The PDK used here is ASAP7 with modified .lib files: the timing, capacitance and power values were changed, while the .lef, .gds and wire RC files are unchanged. All results below are for the modified .lib, and differ from what the original PDK gives.

$ cat config.mk
export PLATFORM = asap7
export DESIGN_NAME = mem_boot_sequencer_flat
export DESIGN_NICKNAME = d
export VERILOG_FILES = /design/src/rtl/mem_boot_sequencer_if.sv /design/src/rtl/mem_boot_sequencer.sv /design/src/flat_wrapper.sv
export SDC_FILE = /design/constraint.sdc
export NUM_CORES = 1
export LEC_CHECK = 0
export ABC_AREA = 1
export BC_NLDM_LIB_FILES = /design/modified/asap7sc7p5t_AO_RVT_FF_nldm_211120.lib /design/modified/asap7sc7p5t_INVBUF_RVT_FF_nldm_220122.lib /design/modified/asap7sc7p5t_OA_RVT_FF_nldm_211120.lib /design/modified/asap7sc7p5t_SIMPLE_RVT_FF_nldm_211120.lib /design/modified/asap7sc7p5t_SEQ_RVT_FF_nldm_220123.lib
export BUFFER_PORTS_ARGS = -buffer_cell BUFx2_ASAP7_75t_R
export CAP_MARGIN = 20
export CORE_MARGIN = 1
export CORE_UTILIZATION = 55
export CORNER = BC
export CTS_CLUSTER_DIAMETER = 25
export DETAILED_ROUTE_END_ITERATION = 7
export PLACE_DENSITY = 0.86
export SYNTH_ARGS = -nofsm -noshare
export SYNTH_HDL_FRONTEND = slang
export SYNTH_SLANG_ARGS = --single-unit
$ cat constraint.sdc
# times in ps, capacitances in fF
create_clock -name clk -period 201 [get_ports clk]
set_input_delay 20.1 -clock clk [delete_from_list [all_inputs] [get_ports clk]]
set_output_delay 20.1 -clock clk [all_outputs]
set_load 3 [all_outputs]
$ cat src/rtl/mem_boot_sequencer_if.sv
// Bundle of the stream, external-memory and CPU-control signals around mem_boot_sequencer.
// The master modport is the sequencer side; the slave modport is the environment side.
interface mem_boot_sequencer_if;
  logic        start;
  logic        in_valid;
  logic        in_ready;
  logic [31:0] in_data;
  logic [31:0] addr_ext;
  logic        wen_ext;
  logic        ren_ext;
  logic [31:0] wdata_ext;
  logic [31:0] addr_ext_2;
  logic        wen_ext_2;
  logic        ren_ext_2;
  logic [31:0] wdata_ext_2;
  logic [31:0] instruction;
  logic        enable;
  logic        busy;
  logic        done;
  logic        timeout;
  logic [1:0]  test_id;
  logic [31:0] cycle_count;

  modport master (
    input  start, in_valid, in_data, instruction,
    output in_ready, addr_ext, wen_ext, ren_ext, wdata_ext,
           addr_ext_2, wen_ext_2, ren_ext_2, wdata_ext_2,
           enable, busy, done, timeout, test_id, cycle_count
  );

  modport slave (
    output start, in_valid, in_data, instruction,
    input  in_ready, addr_ext, wen_ext, ren_ext, wdata_ext,
           addr_ext_2, wen_ext_2, ren_ext_2, wdata_ext_2,
           enable, busy, done, timeout, test_id, cycle_count
  );
endinterface

$ cat src/rtl/mem_boot_sequencer.sv
// Preloads DMEM then IMEM from a word stream, enables the CPU after a settle gap,
// and counts run cycles until a STOP instruction or the cycle limit.
module mem_boot_sequencer #(
  parameter int IMEM_WORDS    = 512,
  parameter int DMEM_WORDS    = 1024,
  parameter int SETTLE_CYCLES = 1,
  parameter int MAX_CYCLES    = 1000000
) (
  input  logic                  clk,
  input  logic                  arst_n,
  mem_boot_sequencer_if.master  bus
);

  localparam int MAX_WORDS = (IMEM_WORDS > DMEM_WORDS) ? IMEM_WORDS : DMEM_WORDS;
  localparam int IDX_W     = (MAX_WORDS > 1) ? $clog2(MAX_WORDS) : 1;
  localparam int SET_W     = $clog2(SETTLE_CYCLES + 1);

  localparam logic [IDX_W-1:0] D_LAST   = IDX_W'(DMEM_WORDS - 1);
  localparam logic [IDX_W-1:0] I_LAST   = IDX_W'(IMEM_WORDS - 1);
  localparam logic [31:0]      CYC_LAST = 32'(MAX_CYCLES - 1);

  localparam logic [2:0] S_IDLE   = 3'd0;
  localparam logic [2:0] S_LOAD_D = 3'd1;
  localparam logic [2:0] S_LOAD_I = 3'd2;
  localparam logic [2:0] S_SETTLE = 3'd3;
  localparam logic [2:0] S_RUN    = 3'd4;
  localparam logic [2:0] S_DONE   = 3'd5;

  logic [2:0]       r_state;
  logic [IDX_W-1:0] r_index;
  logic [SET_W-1:0] r_settle;
  logic [31:0]      r_addr_i;
  logic [31:0]      r_wdata_i;
  logic             r_wen_i;
  logic [31:0]      r_addr_d;
  logic [31:0]      r_wdata_d;
  logic             r_wen_d;
  logic [31:0]      r_cycle_count;
  logic             r_timeout;
  logic [1:0]       r_test_id;

  logic        w_in_ready;
  logic        w_accept;
  logic        w_is_stop;
  logic [31:0] w_addr;
  logic        w_unused_instr;

  assign w_in_ready     = (r_state == S_LOAD_D) || (r_state == S_LOAD_I);
  assign w_accept       = bus.in_valid && w_in_ready;
  assign w_is_stop      = (bus.instruction[31:26] == 6'b111110);
  assign w_addr         = {{(30 - IDX_W){1'b0}}, r_index, 2'b00};
  assign w_unused_instr = &{1'b0, bus.instruction[25:2]};

  // The settle counter starts at SETTLE_CYCLES in the cycle that carries the last
  // IMEM write, so exactly SETTLE_CYCLES write-free cycles precede enable.
  always_ff @(posedge clk or negedge arst_n) begin
    if (!arst_n) begin
      r_state       <= S_IDLE;
      r_index       <= '0;
      r_settle      <= '0;
      r_addr_i      <= '0;
      r_wdata_i     <= '0;
      r_wen_i       <= 1'b0;
      r_addr_d      <= '0;
      r_wdata_d     <= '0;
      r_wen_d       <= 1'b0;
      r_cycle_count <= '0;
      r_timeout     <= 1'b0;
      r_test_id     <= '0;
    end else begin
      r_wen_i <= 1'b0;
      r_wen_d <= 1'b0;
      case (r_state)
        S_IDLE, S_DONE: begin
          if (bus.start) begin
            r_state       <= S_LOAD_D;
            r_index       <= '0;
            r_cycle_count <= '0;
            r_timeout     <= 1'b0;
            r_test_id     <= '0;
          end
        end
        S_LOAD_D: begin
          if (w_accept) begin
            r_wen_d   <= 1'b1;
            r_addr_d  <= w_addr;
            r_wdata_d <= bus.in_data;
            if (r_index == D_LAST) begin
              r_index <= '0;
              r_state <= S_LOAD_I;
            end else begin
              r_index <= r_index + IDX_W'(1);
            end
          end
        end
        S_LOAD_I: begin
          if (w_accept) begin
            r_wen_i   <= 1'b1;
            r_addr_i  <= w_addr;
            r_wdata_i <= bus.in_data;
            if (r_index == I_LAST) begin
              r_state  <= S_SETTLE;
              r_settle <= SET_W'(SETTLE_CYCLES);
            end else begin
              r_index <= r_index + IDX_W'(1);
            end
          end
        end
        S_SETTLE: begin
          if (r_settle == '0) begin
            r_state <= S_RUN;
          end else begin
            r_settle <= r_settle - SET_W'(1);
          end
        end
        S_RUN: begin
          // STOP takes priority over the cycle limit
          if (w_is_stop) begin
            r_test_id <= bus.instruction[1:0];
            r_state   <= S_DONE;
          end else begin
            r_cycle_count <= r_cycle_count + 32'd1;
            if (r_cycle_count == CYC_LAST) begin
              r_timeout <= 1'b1;
              r_state   <= S_DONE;
            end
          end
        end
        default: r_state <= S_IDLE;
      endcase
    end
  end

  assign bus.in_ready    = w_in_ready;
  assign bus.addr_ext    = r_addr_i;
  assign bus.wen_ext     = r_wen_i;
  assign bus.ren_ext     = 1'b0;
  assign bus.wdata_ext   = r_wdata_i;
  assign bus.addr_ext_2  = r_addr_d;
  assign bus.wen_ext_2   = r_wen_d;
  assign bus.ren_ext_2   = 1'b0;
  assign bus.wdata_ext_2 = r_wdata_d;
  assign bus.enable      = (r_state == S_RUN);
  assign bus.busy        = (r_state != S_IDLE) && (r_state != S_DONE);
  assign bus.done        = (r_state == S_DONE);
  assign bus.timeout     = r_timeout;
  assign bus.test_id     = r_test_id;
  assign bus.cycle_count = r_cycle_count;

endmodule

$ cat src/flat_wrapper.sv
// flat-port wrapper written by rule: the top's interface ports become plain ports
module mem_boot_sequencer_flat 
#(
  parameter int IMEM_WORDS    = 512,
  parameter int DMEM_WORDS    = 1024,
  parameter int SETTLE_CYCLES = 1,
  parameter int MAX_CYCLES    = 1000000
)
  (clk, arst_n, bus_start, bus_in_valid, bus_in_data, bus_instruction, bus_in_ready, bus_addr_ext, bus_wen_ext, bus_ren_ext, bus_wdata_ext, bus_addr_ext_2, bus_wen_ext_2, bus_ren_ext_2, bus_wdata_ext_2, bus_enable, bus_busy, bus_done, bus_timeout, bus_test_id, bus_cycle_count);
  mem_boot_sequencer_if bus_i ();
  input  logic clk;
  input  logic arst_n;
  input wire logic [$bits(bus_i.start)-1:0] bus_start;
  input wire logic [$bits(bus_i.in_valid)-1:0] bus_in_valid;
  input wire logic [$bits(bus_i.in_data)-1:0] bus_in_data;
  input wire logic [$bits(bus_i.instruction)-1:0] bus_instruction;
  output wire logic [$bits(bus_i.in_ready)-1:0] bus_in_ready;
  output wire logic [$bits(bus_i.addr_ext)-1:0] bus_addr_ext;
  output wire logic [$bits(bus_i.wen_ext)-1:0] bus_wen_ext;
  output wire logic [$bits(bus_i.ren_ext)-1:0] bus_ren_ext;
  output wire logic [$bits(bus_i.wdata_ext)-1:0] bus_wdata_ext;
  output wire logic [$bits(bus_i.addr_ext_2)-1:0] bus_addr_ext_2;
  output wire logic [$bits(bus_i.wen_ext_2)-1:0] bus_wen_ext_2;
  output wire logic [$bits(bus_i.ren_ext_2)-1:0] bus_ren_ext_2;
  output wire logic [$bits(bus_i.wdata_ext_2)-1:0] bus_wdata_ext_2;
  output wire logic [$bits(bus_i.enable)-1:0] bus_enable;
  output wire logic [$bits(bus_i.busy)-1:0] bus_busy;
  output wire logic [$bits(bus_i.done)-1:0] bus_done;
  output wire logic [$bits(bus_i.timeout)-1:0] bus_timeout;
  output wire logic [$bits(bus_i.test_id)-1:0] bus_test_id;
  output wire logic [$bits(bus_i.cycle_count)-1:0] bus_cycle_count;
  assign bus_i.start = bus_start;
  assign bus_i.in_valid = bus_in_valid;
  assign bus_i.in_data = bus_in_data;
  assign bus_i.instruction = bus_instruction;
  assign bus_in_ready = bus_i.in_ready;
  assign bus_addr_ext = bus_i.addr_ext;
  assign bus_wen_ext = bus_i.wen_ext;
  assign bus_ren_ext = bus_i.ren_ext;
  assign bus_wdata_ext = bus_i.wdata_ext;
  assign bus_addr_ext_2 = bus_i.addr_ext_2;
  assign bus_wen_ext_2 = bus_i.wen_ext_2;
  assign bus_ren_ext_2 = bus_i.ren_ext_2;
  assign bus_wdata_ext_2 = bus_i.wdata_ext_2;
  assign bus_enable = bus_i.enable;
  assign bus_busy = bus_i.busy;
  assign bus_done = bus_i.done;
  assign bus_timeout = bus_i.timeout;
  assign bus_test_id = bus_i.test_id;
  assign bus_cycle_count = bus_i.cycle_count;
  mem_boot_sequencer #(.IMEM_WORDS(IMEM_WORDS), .DMEM_WORDS(DMEM_WORDS), .SETTLE_CYCLES(SETTLE_CYCLES), .MAX_CYCLES(MAX_CYCLES)) u_core (.clk(clk), .arst_n(arst_n), .bus(bus_i));
endmodule
$ cat asap7_excerpts/config.mk
# Excerpt of asap7/config.mk
# A value set with ?= is a default, which the design's own settings replace.
export DONT_USE_CELLS          = *x1p*_ASAP7* *xp*_ASAP7*
export DONT_USE_CELLS          += SDF* ICG*
export IO_PLACER_H             ?= M4
export IO_PLACER_V             ?= M5
export PLACE_DENSITY ?= 0.60
export MIN_ROUTING_LAYER       ?= M2
export MIN_CLK_ROUTING_LAYER   ?= M4
export MAX_ROUTING_LAYER       ?= M7
$ cat asap7_excerpts/tech.lef
# Excerpt of asap7/lef/asap7_tech_1x_201209.lef
LAYER M1
  TYPE ROUTING ;
  DIRECTION VERTICAL ;
  PITCH 0.036 ;
  WIDTH 0.018 ;
END M1
LAYER M2
  TYPE ROUTING ;
  DIRECTION HORIZONTAL ;
  WIDTH 0.018 ;
  PITCH 0.045 0.036 ;
END M2
LAYER M3
  TYPE ROUTING ;
  DIRECTION VERTICAL ;
  PITCH 0.036 ;
  WIDTH 0.018 ;
END M3
LAYER M4
  TYPE ROUTING ;
  DIRECTION HORIZONTAL ;
  PITCH 0.048 ;
  WIDTH 0.024 ;
END M4
LAYER M5
  TYPE ROUTING ;
  DIRECTION VERTICAL ;
  PITCH 0.048 ;
  WIDTH 0.024 ;
END M5
LAYER M6
  TYPE ROUTING ;
  DIRECTION HORIZONTAL ;
  PITCH 0.064 ;
  WIDTH 0.032 ;
END M6
LAYER M7
  TYPE ROUTING ;
  DIRECTION VERTICAL ;
  PITCH 0.064 ;
  WIDTH 0.032 ;
  TYPE ROUTING ;
  DIRECTION VERTICAL ;
END M7
# Excerpt of asap7/lef/asap7sc7p5t_28_R_1x_220121a.lef
SITE asap7sc7p5t
  CLASS CORE ;
  SIZE 0.054 BY 0.270 ;
END asap7sc7p5t
$ cat asap7_excerpts/setRC.tcl
# Excerpt of asap7/setRC.tcl
# Resistance in kohm and capacitance in fF, per um of wire. Final timing uses extracted values instead.
set_layer_rc -layer M2 -resistance 4.62311E-02 -capacitance 1.84542E-01
set_layer_rc -layer M3 -resistance 3.63251E-02 -capacitance 1.53955E-01
set_layer_rc -layer M4 -resistance 2.03083E-02 -capacitance 1.89434E-01
set_layer_rc -layer M5 -resistance 1.93005E-02 -capacitance 1.71593E-01
set_layer_rc -layer M6 -resistance 1.18619E-02 -capacitance 1.76146E-01
set_layer_rc -layer M7 -resistance 1.25311E-02 -capacitance 1.47030E-01
set_wire_rc -signal -resistance 3.23151E-02 -capacitance 1.73323E-01
set_wire_rc -clock -resistance 5.13971E-02 -capacitance 1.44549E-01
$ cat asap7_excerpts/modified/cells.lib
/* modified .lib (not the original values) */
/* Excerpt of the modified library that the flow read. Cells: for some kinds of gate, the type with
   the most total area after synthesis (run 1). Some cells of the worst setup path after synthesis
   (run 1) are included. Delay tables are given for some arcs of that path, cut to the rows and
   columns near its slews and loads. Of an arc's conditions, only those that set its delay on the
   path are kept. Further tables are examples, with their first few index points only. All files
   have the units and conditions of the first. Everything else is left out. */
/* /design/modified/asap7sc7p5t_AO_RVT_FF_nldm_211120.lib (modified) */
library (asap7sc7p5t_AO_RVT_FF_nldm_211120) {
  delay_model : table_lookup;
  capacitive_load_unit (1,ff);
  leakage_power_unit : "1pW";
  time_unit : "1ps";
  voltage_unit : "1V";
  nom_voltage : 0.77;
  lu_table_template (delay_template_7x7_x1) {
    variable_1 : input_net_transition;
    variable_2 : total_output_net_capacitance;
  }
  power_lut_template (power_template_7x7_x1) {
    variable_1 : input_transition_time;
    variable_2 : total_output_net_capacitance;
  }
  cell (AO21x1_ASAP7_75t_R) {
    area : 0.08748;
    leakage_power () {
      value : 114.821;
    }
    pin (Y) {
      direction : output;
      function : "(A1 * A2) + (B)";
      max_capacitance : 46.08;
      internal_power () {
        related_pin : "B";
        when : "(!A1 * !A2)";
        rise_power (power_template_7x7_x1) {
          index_1 ("5, 10");
          index_2 ("0.72, 1.44, 2.88");
          values ( \
            "0.113352, 0.118685, 0.12331", \
            "0.10791, 0.112298, 0.117084" \
          );
        }
      }
    }
    pin (A1) {
      direction : input;
      capacitance : 0.830811;
    }
    pin (A2) {
      direction : input;
      capacitance : 0.849792;
    }
    pin (B) {
      direction : input;
      capacitance : 0.85018;
    }
  }
  cell (AO21x2_ASAP7_75t_R) {
    area : 0.10206;
    pin (Y) {
      direction : output;
      function : "(A1 * A2) + (B)";
      max_capacitance : 92.16;
      timing () {
        related_pin : "B";
        timing_sense : positive_unate;
        timing_type : combinational;
        when : "(!A1 * A2)";
        cell_rise (delay_template_7x7_x1) {
          index_1 ("5, 10");
          index_2 ("1.44, 2.88");
          values ( \
            "7.92108, 9.43735", \
            "8.97539, 10.4905" \
          );
        }
      }
    }
    pin (A1) {
      direction : input;
      capacitance : 0.830311;
    }
    pin (A2) {
      direction : input;
      capacitance : 0.851648;
    }
    pin (B) {
      direction : input;
      capacitance : 0.851987;
    }
  }
}
/* /design/modified/asap7sc7p5t_INVBUF_RVT_FF_nldm_220122.lib (modified) */
library (asap7sc7p5t_INVBUF_RVT_FF_nldm_211120) {
  lu_table_template (delay_template_7x7_x1) {
    variable_1 : input_net_transition;
    variable_2 : total_output_net_capacitance;
  }
  cell (BUFx2_ASAP7_75t_R) {
    area : 0.0729;
    leakage_power () {
      value : 165.259;
    }
    pin (Y) {
      direction : output;
      function : "A";
      max_capacitance : 92.16;
    }
    pin (A) {
      direction : input;
      capacitance : 0.582812;
    }
  }
  cell (BUFx6f_ASAP7_75t_R) {
    area : 0.1458;
    pin (Y) {
      direction : output;
      function : "A";
      max_capacitance : 184.32;
      timing () {
        related_pin : "A";
        timing_sense : positive_unate;
        timing_type : combinational;
        cell_rise (delay_template_7x7_x1) {
          index_1 ("5, 10");
          index_2 ("5.76, 11.52, 23.04");
          values ( \
            "7.5982, 9.33132, 12.5145", \
            "8.52273, 10.2408, 13.4227" \
          );
        }
      }
    }
    pin (A) {
      direction : input;
      capacitance : 1.34649;
    }
  }
  cell (INVx1_ASAP7_75t_R) {
    area : 0.04374;
    leakage_power () {
      value : 38.8133;
    }
    pin (Y) {
      direction : output;
      function : "!A";
      max_capacitance : 46.08;
    }
    pin (A) {
      direction : input;
      capacitance : 0.923017;
    }
  }
  cell (INVx2_ASAP7_75t_R) {
    area : 0.05832;
    pin (Y) {
      direction : output;
      function : "!A";
      max_capacitance : 92.16;
      timing () {
        related_pin : "A";
        timing_sense : negative_unate;
        timing_type : combinational;
        cell_rise (delay_template_7x7_x1) {
          index_1 ("5, 10, 20");
          index_2 ("2.88, 5.76");
          values ( \
            "3.69096, 5.77994", \
            "4.60581, 6.65842", \
            "6.08197, 8.55301" \
          );
        }
      }
    }
    pin (A) {
      direction : input;
      capacitance : 1.78261;
    }
  }
}
/* /design/modified/asap7sc7p5t_OA_RVT_FF_nldm_211120.lib (modified) */
library (asap7sc7p5t_OA_RVT_FF_nldm_211120) {
  lu_table_template (delay_template_7x7_x1) {
    variable_1 : input_net_transition;
    variable_2 : total_output_net_capacitance;
  }
  cell (OAI21x1_ASAP7_75t_R) {
    area : 0.11664;
    leakage_power () {
      value : 180.402;
    }
    pin (Y) {
      direction : output;
      function : "(!A1 * !A2) + (!B)";
      max_capacitance : 46.08;
      timing () {
        related_pin : "A1";
        timing_sense : negative_unate;
        timing_type : combinational;
        cell_fall (delay_template_7x7_x1) {
          index_1 ("20, 40");
          index_2 ("5.76, 11.52");
          values ( \
            "9.2881, 14.9712", \
            "10.9762, 16.9491" \
          );
        }
      }
    }
    pin (A1) {
      direction : input;
      capacitance : 1.67293;
    }
    pin (A2) {
      direction : input;
      capacitance : 1.45654;
    }
    pin (B) {
      direction : input;
      capacitance : 1.8615;
    }
  }
}
/* /design/modified/asap7sc7p5t_SIMPLE_RVT_FF_nldm_211120.lib (modified) */
library (asap7sc7p5t_SIMPLE_RVT_FF_nldm_250407) {
  lu_table_template (delay_template_7x7) {
    variable_1 : input_net_transition;
    variable_2 : total_output_net_capacitance;
  }
  power_lut_template (power_template_7x7) {
    variable_1 : input_transition_time;
    variable_2 : total_output_net_capacitance;
  }
  cell (AND3x1_ASAP7_75t_R) {
    area : 0.08748;
    cell_leakage_power : 124.451;
    leakage_power () {
      value : 124.451;
    }
    pin (Y) {
      direction : output;
      function : "(A * B * C)";
      max_capacitance : 46.08;
    }
    pin (A) {
      direction : input;
      capacitance : 0.640256;
    }
    pin (B) {
      direction : input;
      capacitance : 0.600198;
    }
    pin (C) {
      direction : input;
      capacitance : 0.632509;
    }
  }
  cell (AND4x1_ASAP7_75t_R) {
    area : 0.10206;
    pin (Y) {
      direction : output;
      function : "(A * B * C * D)";
      max_capacitance : 46.08;
      timing () {
        related_pin : "B";
        timing_sense : positive_unate;
        timing_type : combinational;
        cell_rise (delay_template_7x7) {
          index_1 ("5, 10");
          index_2 ("0.72, 1.44, 2.88");
          values ( \
            "11.591, 13.2401, 15.996", \
            "12.1114, 13.7564, 16.5106" \
          );
        }
      }
    }
    pin (A) {
      direction : input;
      capacitance : 0.644438;
    }
    pin (B) {
      direction : input;
      capacitance : 0.601582;
    }
    pin (C) {
      direction : input;
      capacitance : 0.599869;
    }
    pin (D) {
      direction : input;
      capacitance : 0.617455;
    }
  }
  cell (NAND2x1_ASAP7_75t_R) {
    area : 0.08748;
    cell_leakage_power : 75.2135;
    leakage_power () {
      value : 75.2135;
    }
    pin (Y) {
      direction : output;
      function : "(!A) + (!B)";
      max_capacitance : 46.08;
    }
    pin (A) {
      direction : input;
      capacitance : 1.02503;
    }
    pin (B) {
      direction : input;
      capacitance : 1.02652;
    }
  }
  cell (NAND2x2_ASAP7_75t_R) {
    area : 0.1458;
    pin (Y) {
      direction : output;
      function : "(!A) + (!B)";
      max_capacitance : 92.16;
      timing () {
        related_pin : "B";
        timing_sense : negative_unate;
        timing_type : combinational;
        cell_rise (delay_template_7x7) {
          index_1 ("10, 20, 40");
          index_2 ("11.52, 23.04, 46.08");
          values ( \
            "14.6313, 24.9119, 45.3409", \
            "16.9041, 27.2118, 47.6716", \
            "21.51, 31.8677, 52.367" \
          );
        }
      }
    }
    pin (A) {
      direction : input;
      capacitance : 1.99414;
    }
    pin (B) {
      direction : input;
      capacitance : 2.11067;
    }
  }
  cell (NOR2x1_ASAP7_75t_R) {
    area : 0.08748;
    cell_leakage_power : 78.9014;
    leakage_power () {
      value : 78.9014;
    }
    pin (Y) {
      direction : output;
      function : "(!A * !B)";
      max_capacitance : 46.08;
      internal_power () {
        related_pin : "B";
        rise_power (power_template_7x7) {
          index_1 ("5, 10, 20");
          index_2 ("0.72, 1.44");
          values ( \
            "0.658538, 0.673757", \
            "0.641617, 0.654238", \
            "0.638627, 0.645031" \
          );
        }
      }
    }
    pin (A) {
      direction : input;
      capacitance : 1.31822;
    }
    pin (B) {
      direction : input;
      capacitance : 1.33607;
    }
  }
  cell (NOR2x2_ASAP7_75t_R) {
    area : 0.1458;
    pin (Y) {
      direction : output;
      function : "(!A * !B)";
      max_capacitance : 92.16;
      timing () {
        related_pin : "B";
        timing_sense : negative_unate;
        timing_type : combinational;
        cell_fall (delay_template_7x7) {
          index_1 ("5, 10, 20, 40");
          index_2 ("2.88, 5.76, 11.52");
          values ( \
            "4.54773, 6.60363, 10.6071", \
            "5.42017, 7.49996, 11.5316", \
            "6.81627, 9.29061, 13.3806", \
            "8.64356, 11.8784, 16.9469" \
          );
        }
      }
    }
    pin (A) {
      direction : input;
      capacitance : 2.55106;
    }
    pin (B) {
      direction : input;
      capacitance : 2.69416;
    }
  }
  cell (OR4x1_ASAP7_75t_R) {
    area : 0.10206;
    cell_leakage_power : 75.802;
    leakage_power () {
      value : 75.802;
    }
    pin (Y) {
      direction : output;
      function : "(A) + (B) + (C) + (D)";
      max_capacitance : 46.08;
      timing () {
        related_pin : "A";
        timing_sense : positive_unate;
        timing_type : combinational;
        cell_rise (delay_template_7x7) {
          index_1 ("5, 10, 20");
          index_2 ("0.72, 1.44");
          values ( \
            "6.54492, 7.89626", \
            "7.48007, 8.83305", \
            "8.76915, 10.1491" \
          );
        }
      }
    }
    pin (A) {
      direction : input;
      capacitance : 0.762039;
    }
    pin (B) {
      direction : input;
      capacitance : 0.711828;
    }
    pin (C) {
      direction : input;
      capacitance : 0.710307;
    }
    pin (D) {
      direction : input;
      capacitance : 0.731314;
    }
  }
  cell (TIEHIx1_ASAP7_75t_R) {
    area : 0.04374;
    cell_leakage_power : 1.50483;
    leakage_power () {
      value : 1.50483;
    }
    pin (H) {
      direction : output;
      function : "1";
    }
  }
  cell (XOR2x2_ASAP7_75t_R) {
    area : 0.16038;
    cell_leakage_power : 307.554;
    leakage_power () {
      value : 307.554;
    }
    pin (Y) {
      direction : output;
      function : "(A * !B) + (!A * B)";
      max_capacitance : 92.16;
      timing () {
        related_pin : "A";
        timing_sense : non_unate;
        timing_type : combinational;
        cell_rise (delay_template_7x7) {
          index_1 ("5, 10, 20");
          index_2 ("1.44, 2.88");
          values ( \
            "19.7156, 21.9221", \
            "20.9679, 23.178", \
            "23.1459, 25.3578" \
          );
        }
      }
    }
    pin (A) {
      direction : input;
      capacitance : 1.03566;
    }
    pin (B) {
      direction : input;
      capacitance : 1.12501;
    }
  }
}
/* /design/modified/asap7sc7p5t_SEQ_RVT_FF_nldm_220123.lib (modified) */
library (asap7sc7p5t_SEQ_RVT_FF_nldm_220123) {
  lu_table_template (delay_template_7x7) {
    variable_1 : input_net_transition;
    variable_2 : total_output_net_capacitance;
  }
  power_lut_template (passive_power_template_7x1) {
    variable_1 : input_transition_time;
  }
  cell (DFFASRHQNx1_ASAP7_75t_R) {
    area : 0.37908;
    leakage_power () {
      value : 186.858;
    }
    pin (QN) {
      direction : output;
      function : "IQN";
      max_capacitance : 46.08;
      timing () {
        related_pin : "CLK";
        timing_sense : non_unate;
        timing_type : rising_edge;
        cell_fall (delay_template_7x7) {
          index_1 ("5, 10");
          index_2 ("5.76, 11.52, 23.04");
          values ( \
            "37.2173, 47.471, 65.7745", \
            "38.2304, 48.4837, 66.7715" \
          );
        }
      }
    }
    pin (CLK) {
      direction : input;
      capacitance : 0.669192;
      internal_power () {
        when : "(!D * !RESETN * !SETN * !QN)";
        rise_power (passive_power_template_7x1) {
          index_1 ("5, 10, 20");
          values ( \
            "0.411435, 0.405482, 0.399716" \
          );
        }
      }
    }
    pin (D) {
      direction : input;
      capacitance : 0.829161;
    }
    pin (RESETN) {
      direction : input;
      capacitance : 1.06787;
    }
    pin (SETN) {
      direction : input;
      capacitance : 1.54873;
    }
    ff (IQN,IQNN) {
      clear : "!SETN";
      clocked_on : "CLK";
      next_state : "!D";
      preset : "!RESETN";
    }
  }
}
# results with the modified .lib
# Word-level counts from Yosys, hierarchy flattened

Index checks and enable logic that the tools add are counted.

Input bits: 68
Register bits: 135
Logic and storage cells: 85

Mux-type cells: 32
Reduce and logical (&&, ||, !) cells: 17
Equality and inequality tests: 21
$add $sub $neg: 3

Operator list:

| kind                                                                     | number |
|---|---|
| 32-bit two-way mux                                                       | 2 |
| 32-bit one-hot mux with 2 select lines                                   | 1 |
| 10-bit two-way mux                                                       | 5 |
| 32-bit by 1-bit adder with 32-bit output (second input constant)         | 1 |
| 32-bit by 20-bit == test with 1-bit output (second input constant)       | 1 |
| 10-bit one-hot mux with 3 select lines                                   | 1 |
| 3-bit two-way mux                                                        | 8 |
| 3-bit one-hot mux with 5 select lines                                    | 1 |
| 2-bit inequality test (second input constant)                            | 6 |
| 10-bit by 1-bit adder with 10-bit output (second input constant)         | 1 |
| 10-bit == test (second input constant)                                   | 1 |
| 10-bit by 9-bit == test with 1-bit output (second input constant)        | 1 |
| 1-bit two-way mux                                                        | 9 |
| 3-bit AND reduction                                                      | 3 |
| 2-bit by 1-bit inequality test with 1-bit output (second input constant) | 4 |
| 7-bit AND reduction                                                      | 1 |
| 3-bit by 2-bit == test with 1-bit output (second input constant)         | 2 |
| 3-bit == test (second input constant)                                    | 2 |
| 6-bit == test (second input constant)                                    | 1 |
| 3-bit nonzero test                                                       | 2 |
| 5-bit AND reduction                                                      | 1 |
| 2-bit two-way mux                                                        | 2 |
| 1-bit one-hot mux with 2 select lines                                    | 2 |
| 2-bit one-hot mux with 2 select lines                                    | 1 |
| other kinds (11)                                                         | 14 |

# Longest topological paths before layout

Gate-level depths: netlist (run 1).

Depth after elaboration: 5
Gate-level depth with buffers: 10

# Worst setup path after synthesis (run 1)

No wires, ideal clock.

Path type: flip-flop to flip-flop
Start: reg u_core.r_state[0]
End: reg u_core.r_cycle_count[10], in the netlist u_core.bus.cycle_count[10]
Path buffers: 1
Stages on the path, launching flop included: 9
Period minus slack after synthesis: 128.5 ps
Arrival time: 118.9 ps
Setup slack: 72.5 ps
Library setup time: 9.6 ps
Cells stage by stage: DFFASRHQNx1 INVx3 NOR2x2 NAND2x2 OAI21x1 INVx2 BUFx6f AND4x1 AO21x2

Longest elaborated chain between the ends: 4
Elaborated cells between the ends (all ways): 9

Ends and longest elaborated chain:

| item                                                                         | RTL line                  | source |
|---|---|---|
| start, declared                                                              | mem_boot_sequencer.sv:29  | `logic [2:0] r_state;` |
| start signal, assigned                                                       | mem_boot_sequencer.sv:58  | `r_state <= S_IDLE;` |
| start signal, assigned                                                       | mem_boot_sequencer.sv:76  | `r_state <= S_LOAD_D;` |
| start signal, assigned                                                       | mem_boot_sequencer.sv:90  | `r_state <= S_LOAD_I;` |
| 3-bit == test / 3-bit zero test (equally long branches)                      | mem_boot_sequencer.sv:73  | `case (r_state)` |
| 2-bit OR reduction                                                           | mem_boot_sequencer.sv:73  |  |
| 2-bit inequality test (no line) / 2-bit nonzero test (equally long branches) | -                         |  |
| 3-bit AND reduction (no line)                                                | -                         |  |
| end signal, assigned                                                         | mem_boot_sequencer.sv:122 | `r_cycle_count <= r_cycle_count + 32'd1;` |
| end, declared                                                                | mem_boot_sequencer.sv:38  | `logic [31:0] r_cycle_count;` |

Several ways; a longest one is shown, not always the timed one.
A chain may end at the register's enable or synchronous reset.

# Final worst setup path (run 1)

Start: reg u_core.r_state[0]
End: out bus_enable

Longest elaborated chain between the ends: 1

Ends and longest elaborated chain:

| item          | RTL line                  | source |
|---|---|---|
| 3-bit == test | mem_boot_sequencer.sv:143 | `assign bus.enable = (r_state == S_RUN);` |
| end, declared | flat_wrapper.sv:26        | `output wire logic [$bits(bus_i.enable)-1:0] bus_enable;` |

No other way between the ends.

# Cells and area after synthesis (run 1), for the excerpt's cell types

Instances and area:

| cell type                     | number | area (um2) |
|---|---|---|
| DFFASRHQNx1                   | 135    | 51.176 |
| NOR2x1                        | 136    | 11.897 |
| AO21x1                        | 105    | 9.185 |
| INVx1                         | 146    | 6.386 |
| OAI21x1                       | 53     | 6.182 |
| NAND2x1                       | 63     | 5.511 |
| BUFx2                         | 65     | 4.738 |
| AND3x1                        | 36     | 3.149 |
| XOR2x2                        | 9      | 1.443 |
| NAND2x2                       | 8      | 1.166 |
| NOR2x2                        | 5      | 0.729 |
| AND4x1                        | 6      | 0.612 |
| BUFx6f                        | 4      | 0.583 |
| OR4x1                         | 3      | 0.306 |
| INVx2                         | 4      | 0.233 |
| AO21x2                        | 1      | 0.102 |
| TIEHIx1                       | 1      | 0.044 |
| types not in the excerpt (15) | 82     | 8.894 |
| total                         | 862    | 112.339 |

# Slew, load and delay along the worst setup path after synthesis (run 1)

No wires, ideal clock.

Path type: flip-flop to flip-flop
Launch clock arrival: 0.0 ps

Arc by arc:

| cell type   | timing arc | edges      | slew at the input (ps) | fanout | load capacitance (fF) | arc delay (ps) | output arrival (ps) |
|---|---|---|---|---|---|---|---|
| DFFASRHQNx1 | CLK->QN    | rise->fall | 0.0                    | 5      | 7.36                  | 39.1           | 39.1 |
| INVx3       | A->Y       | fall->rise | 31.5                   | 6      | 7.26                  | 9.3            | 48.4 |
| NOR2x2      | B->Y       | rise->fall | 11.8                   | 4      | 5.48                  | 7.6            | 56.0 |
| NAND2x2     | B->Y       | fall->rise | 12.7                   | 9      | 12.53                 | 16.1           | 72.1 |
| OAI21x1     | A1->Y      | rise->fall | 28.6                   | 4      | 6.35                  | 10.6           | 82.7 |
| INVx2       | A->Y       | fall->rise | 16.4                   | 4      | 4.12                  | 6.5            | 89.3 |
| BUFx6f      | A->Y       | rise->rise | 8.5                    | 10     | 11.11                 | 9.9            | 99.1 |
| AND4x1      | B->Y       | rise->rise | 8.6                    | 1      | 0.84                  | 12.2           | 111.4 |
| AO21x2      | B->Y       | rise->rise | 6.4                    | 1      | 0.83                  | 7.6            | 118.9 |

Arrival time: 118.9 ps
Data required time: 191.4 ps
Setup slack: 72.5 ps

# results with the modified .lib
==> run metrics, run 1 <==
Die Y 16.3 um; Reg area 51.2 um2; failing checks negative hold slack; Worst EP arrival 156 ps; Via density 6.30; ANT cells 0; Main synth FF type DFFASRHQNx1; CP endpoint kind output pin; Final Non-Filler Cells 1357; share of layout cells above drive strength 1 29.7%; CTS tree done; Root Driver BUFx4; P_int 3.53 mW; final period utilization 87.7%; final wirelength 2510 um; worst-path maximum fanout 17; antenna-violating nets left 0; Hold Slack -1.58 ps; Yosys top cell area share 45.6%; Gate Count Post-Synth 862; worst hold path class in -> async; register area share after synthesis 45.6%; number of synthesized register bits 135; Net Switching 2.39 mW; Ports 239; grt ovf 0; Avg Inst Size Synth 0.130 um2; CTS buffer count 17; synth-to-layout area growth 28.0%; core area 200 um2; clock power share 24.7%; Post-Syn Area 112 um2; worst-margin pin slew 89.6 ps; Pwr Density 41200 nW/um2; DR DRC count 0; DIE WIDTH 16.3 um; worst-skew pair later-pin latency 37 ps; r2r worst-path depth 7; final-stage net count 1308; CP top delay family buffers and inverters; Post-synth top cells 146 x INVx1, 136 x NOR2x1, 135 x DFFASRHQNx1; RSZ-0062 raised after global routing no; 1st-pass router iterations 4; Power Total 5.93 mW; status finished with violations; Wirelength per Cell 1.85 um; 1st-iter DRT viols 141; # rows 52; Sink Count 135; critical path class reg -> out; CTS max path bufs 2; setup TNS 0 ps; reg2reg end u_core.r_index[6]; fillers 957; DIE AREA 265 um2; largest net degree at the start of global routing 39; sw frac 40.4%; vias 8545; post-CTS setup buffer count 0; CTS clock-pin slew for the worst setup and hold paths 10 ps; htree depth 4; post-layout min period 176 ps; Final setup viols 0; f_max 5670 MHz; worst rel slew slack 72.0%; sequential share of power 31.8%; Final Max Slew Viols 0; first-pass GRT wire length 3890 um; GRT Total Usage 11.3%; R2R Setup Slk 45 ps; delay of the slowest critical-path stage 41 ps; worst reg2reg startpoint u_core.r_state[1]; yosys warns 1; most frequent cell after synthesis INVx1; CP bufs+invs 3; Initial Utilization 56.1%; DP Cell Count 1249; CP Data Required Time 181 ps; GPL Wtd Cong 0.567; Startpoint Class flip-flop; dominant cells by area after synthesis DFFASRHQNx1 46%, NOR2x1 11%, AO21x1 8.2%; Yosys cell types 32; asr flop ratio synth 100%; max-cap viol count 0; skew final 3.95 ps; slowest CP cell DFFASRHQNx1; post-detail-place hpwl 1820 um; Buffers on Ports 168; CP Cell Sequence INVx3 > NOR2x2 > NAND2x2 > INVx2 > BUFx2; VDD IR max 16.9 mV; Leak 103 nW; vias in the first global route 7911; Final Hold Vio Count 1; area leader, netlist DFFASRHQNx1; Multi-input gate area 48.1 um2; Logic pwr share 43.5%
[final cells by class]
class | count | share of cell area (%)
Clock buffer | 17 | 2.34
Clock inverter | 15 | 2.78
Inverter | 151 | 4.65
Multi-Input combinational cell | 494 | 33.4
Sequential cell | 135 | 35.6
Tap cell | 104 | 2.11
Tie cell | 181 | 5.50
Timing Repair Buffer | 260 | 13.6
[routing by layer]
layer  track usage, %  wire, um  vias to the layer above  share of wire [%]
M1                  -         -                     3197                  -
M2               25.7       824                     4537                 33
M3               22.5      1220                      689                 49
M4               3.94       362                      122                 14
M5               3.21       104                        0                4.1
M6                  0         0                        0                  0
M7                  0         0                        -                  0
[per-stage QoR]
stage	util [%]	hold slack (ps)	setup WS, ps	cell area [um2]
detailed placement	65.4	29.1	50.1	131
global route	71.9	0.165	19.5	144
CTS	71.6	0.0652	25.5	143
finish	71.9	-1.58	24.8	144
floorplan	-	8.94	72.5	120
global placement	65.4	28.7	52.1	131
[worst reg2reg max path: cells and delay by family, from the launching register on]
family	cells	stage delay [ps]
and+or+nand+nor	4	70
DFF	1	43
AOI/OAI and AO/OA	1	9
buffers and inverters	2	22
[cells in the final DEF (no fill, tap or decap), types with 2 or more instances in the layout]
cell          count
AND2x2           27
AND3x1           34
AND3x2            3
AND4x1            6
AO21x1          105
AOI21x1           4
AOI221x1          2
BUFx10           16
BUFx2           244
BUFx3            10
BUFx6f            6
CKINVDCx5p33      6
CKINVDCx6p67      4
DFFASRHQNx1     135
INVx1           146
INVx2             4
INVx3             2
INVx4             2
NAND2x1          63
NAND2x2           8
NAND3x1           7
NOR2x1          136
NOR2x2            5
NOR3x1            6
OA211x2           2
OA21x2           17
OAI21x1          53
OR4x1             3
TIEHIx1         135
TIELOx1          46
XOR2x2            9
[flip-flops by register name, summed over array words and instances, names as in the netlist]
name and flops:
u_core.bus.wen_ext_2 1, u_core.bus.addr_ext_2 10, u_core.r_settle 1, u_core.bus.wdata_ext 32, u_core.r_index 10, u_core.bus.timeout 1
u_core.bus.wdata_ext_2 32, u_core.bus.cycle_count 32, u_core.bus.test_id 2, u_core.bus.wen_ext 1, u_core.bus.addr_ext 10, u_core.r_state 3
[power by group through the flow]
stage	registers (mW)	clock network, mW	logic, mW
after floorplan	1.86	0	1.93
after global placement	1.89	0	2.48
after detailed placement	1.90	0	2.50
after CTS	1.89	1.47	2.56
after global routing	1.90	1.50	2.67
final	1.89	1.47	2.58
[kinds of logic after synthesis]
group                  Yosys count  share of synthesized area [%]
XOR/XNOR                        10                           1.43
AND/OR/NAND/NOR                300                           25.1
buffers and inverters          231                           11.6
AO/OA/AOI/OAI                  184                           16.3
flip-flops                     135                           45.6
other                            2                         0.0779
[how the worst max path moves through the flow]
stage / slack [ps] / from / endpoint / depth (start not counted)
6_report: 25 / u_core.r_state[0] / bus_enable / 5
3_3_place_gp: 52 / u_core.r_state[0] / u_core.bus.cycle_count[19] / 7
4_1_cts: 25 / u_core.r_state[0] / bus_enable / 5
3_5_place_dp: 50 / u_core.r_state[0] / u_core.bus.cycle_count[19] / 7
5_1_grt: 19 / u_core.r_state[0] / bus_enable / 5
2_1_floorplan: 72 / u_core.r_state[0] / u_core.bus.cycle_count[10] / 8
[timing repair]
action / 4_1_cts / 5_1_grt
gates resized for setup: 0 / 0
hold buffers: 69 / 7
endpoints found under the hold margin: 81 / 12
endpoints found under the setup margin: 0 / 0
Power figures use the tool's default switching activity.
==> inputs of run 2 (changes only) <==
--- a/config.mk
+++ b/config.mk
@@ -5,7 +5,6 @@
 export SDC_FILE = /design/constraint.sdc
 export NUM_CORES = 1
 export LEC_CHECK = 0
-export ABC_AREA = 1
 export BC_NLDM_LIB_FILES = /design/modified/asap7sc7p5t_AO_RVT_FF_nldm_211120.lib /design/modified/asap7sc7p5t_INVBUF_RVT_FF_nldm_220122.lib /design/modified/asap7sc7p5t_OA_RVT_FF_nldm_211120.lib /design/modified/asap7sc7p5t_SIMPLE_RVT_FF_nldm_211120.lib /design/modified/asap7sc7p5t_SEQ_RVT_FF_nldm_220123.lib
 export BUFFER_PORTS_ARGS = -buffer_cell BUFx2_ASAP7_75t_R
 export CAP_MARGIN = 20
@@ -14,7 +13,7 @@
 export CORNER = BC
 export CTS_CLUSTER_DIAMETER = 25
 export DETAILED_ROUTE_END_ITERATION = 7
-export PLACE_DENSITY = 0.86
+export PLACE_DENSITY = 0.87
 export SYNTH_ARGS = -nofsm -noshare
 export SYNTH_HDL_FRONTEND = slang
 export SYNTH_SLANG_ARGS = --single-unit
# results with the modified .lib
==> run metrics, run 2 <==
Wirelength per Cell 1.85 um (+0.34%); setup TNS 0 ps (unchanged); area leader, netlist DFFASRHQNx1; most frequent cell after synthesis INVx1; Hold Slack 2.65 ps (+4.24 ps); DR DRC count 0 (unchanged); first-pass GRT wire length 3520 um (-9.4%); asr flop ratio synth 100% (unchanged); vias 7713 (-9.7%); # resized after CTS 0 (unchanged); 1st-pass router iterations 4 (unchanged); # rows 50 (-3.8%); grt ovf 0 (unchanged); Power Total 5.84 mW (-1.5%); fillers 925 (-3.3%); VDD IR max 16.1 mV (-4.4%); skew final 3.29 ps (-0.657 ps); GPL Wtd Cong 0.563 (-0.71%); dominant cells by area after synthesis DFFASRHQNx1 50%, AO21x1 7.3%, INVx1 6.1%; post-CTS setup buffer count 0 (unchanged); worst-margin pin slew 89.4 ps (-0.238 ps); Hold Path Depth 5; DIE AREA 245 um2 (-7.5%); Sink Count 135 (unchanged); CP endpoint kind flip-flop; RSZ-0062 raised after global routing no; final-stage net count 1151 (-12%); Final setup viols 0 (unchanged); Yosys cell types 36 (+13%); register area share after synthesis 49.8% (+4.3 points); Root Driver BUFx4; CP Data Required Time 226 ps (+45 ps); vias in the first global route 7295 (-7.8%); post-detail-place hpwl 1600 um (-12%); critical path class reg -> reg; Hold Crit Endpoint u_core.bus.test_id[0]; CTS clock-pin slew for the worst setup and hold paths 8 ps (-2 ps); 1st-iter DRT viols 132 (-6.4%); leading cell type in the layout, fill and taps excluded BUFx2; number of synthesized register bits 135 (unchanged); hold_sp bus_instruction[0]; Startpoint Class flip-flop; CTS buffer count 17 (unchanged); Gate Count Post-Synth 757 (-12%); Die Y 15.7 um (-3.8%); max-cap viol count 0 (unchanged); worst reg2reg startpoint u_core.bus.cycle_count[8]; worst-skew pair later-pin latency 36 ps (about the same); share of layout cells above drive strength 1 34.1% (+4.4 points); Reg area 51.2 um2 (unchanged); CTS tree done; Multi-input gate area 38.2 um2 (-21%); Final Hold Vio Count 0 (-1); GRT Total Usage 11.0% (-0.24 points); reg2reg end u_core.bus.cycle_count[22]; final wirelength 2220 um (-12%); synth-to-layout area growth 24.4%; Leak 91.7 nW (-11%); Yosys top cell area share 49.8% (+4.3 points); ANT cells 0 (unchanged); CTS max path bufs 2 (unchanged); r2r worst-path depth 6 (-1); htree depth 4 (unchanged); Main synth FF type DFFASRHQNx1; core area 184 um2 (-8.2%); status finished, final reports clean; Worst EP arrival 185 ps (+29 ps); yosys warns 1 (unchanged); DIE WIDTH 15.7 um (-3.8%); worst hold path class in -> reg; Post-Syn Area 103 um2 (-8.6%); post-layout min period 160 ps (-16.4 ps); worst rel slew slack 72.1% (+0.074 points); worst-path maximum fanout 7 (-10); Ports 239 (unchanged); Post-synth top cells 143 x INVx1, 135 x DFFASRHQNx1, 86 x AO21x1; antenna-violating nets left 0 (unchanged); Final Max Slew Viols 0 (unchanged); Buffers on Ports 168 (unchanged); most frequent cells in the layout 208 x BUFx2, 143 x INVx1, 135 x DFFASRHQNx1, 135 x TIEHIx1, 86 x AO21x1; Pwr Density 45700 nW/um2 (+11%); largest net degree at the start of global routing 54 (+38%); Avg Inst Size Synth 0.136 um2 (+4.1%); R2R Setup Slk 41 ps (-4 ps); f_max 6260 MHz (+10%); final period utilization 79.5% (-8.2 points); Initial Utilization 55.9% (-0.22 points); Via density 6.45 (+2.4%)
[run 2: changes by cell type after synthesis, sizes merged, moves of 17 or more]
cell	delta
OAI21	-39
AO21	-20
NOR2	-136
XNOR2	+18
NAND2	-43
OR3	+17
AND2	+29
[run 2: layout make-up]
| cell class | instances | area share, % |
|---|---|---|
| Clock buffer | 19 | 2.77 |
| Clock inverter | 13 | 0.925 |
| Inverter | 145 | 4.99 |
| Multi-Input combinational cell | 383 | 29.9 |
| Sequential cell | 135 | 40.1 |
| Tap cell | 100 | 2.28 |
| Tie cell | 181 | 6.20 |
| Timing Repair Buffer | 220 | 12.9 |
[run 2: layer usage]
metal	GRT usage, %	up-vias	routed length, um
M3	22.4	641	1110
M7	0	-	0
M2	23.9	4060	694
M5	3.90	0	129
M6	0	0	0
M4	4.06	159	288
M1	-	2853	-
[run 2: worst max-delay path by stage]
| stage | start | end | slack [ps] | cells after the start |
|---|---|---|---|---|
| 6_report | u_core.bus.cycle_count[8] | u_core.bus.cycle_count[22] | 41 | 6 |
| 5_1_grt | u_core.bus.cycle_count[8] | u_core.bus.cycle_count[22] | 37 | 6 |
| 2_1_floorplan | u_core.bus.cycle_count[4] | u_core.bus.cycle_count[22] | 54 | 7 |
| 4_1_cts | u_core.bus.cycle_count[8] | u_core.bus.cycle_count[22] | 42 | 6 |
| 3_3_place_gp | u_core.bus.cycle_count[8] | u_core.bus.cycle_count[28] | 45 | 6 |
| 3_5_place_dp | u_core.bus.cycle_count[8] | u_core.bus.cycle_count[22] | 44 | 6 |
[run 2: kinds of logic (layout without fill, tap and decap cells)]
kind of cell | Yosys count | after routing | synth area share (%)
buf+inv | 237 | 397 | 12.9
simple gates | 217 | 217 | 20.0
compound gates | 145 | 145 | 13.9
flops | 135 | 135 | 49.8
xor+xnor | 19 | 19 | 3.02
fa+ha+maj | 2 | 2 | 0.256
other cells | 2 | 181 | 0.0852
[run 2: worst max-delay path: stages, from the launching register on]
cell and delay, ps:
DFFASRHQNx1 39, OR5x1 26, OR5x1 28, OR2x2 15
OR5x1 24, XNOR2x1 9, AND2x4 8
[run 2: repair_timing]
item                       4_1_cts  5_1_grt
hold buffers                    39        1
hold endpoints to repair        77        2
setup endpoints to repair        0        0
[run 2: stage by stage]
step           std cells  worst slack, ps  utilization [%]  cell area (um2)
3_3_place_gp        1124             45.1             65.4              120
5_1_grt             1196             37.4             69.5              128
6_report            1196             41.2             69.5              128
3_5_place_dp        1124             43.8             65.4              120
4_1_cts             1195             41.6             69.5              128
2_1_floorplan        936             54.2                -              111
[run 2: where the power goes]
part	internal, mW	switching [mW]	total (mW)
Combinational	1.27	1.37	2.64
Clock	0.813	0.557	1.37
Sequential	1.66	0.170	1.83
Total	3.74	2.10	5.84
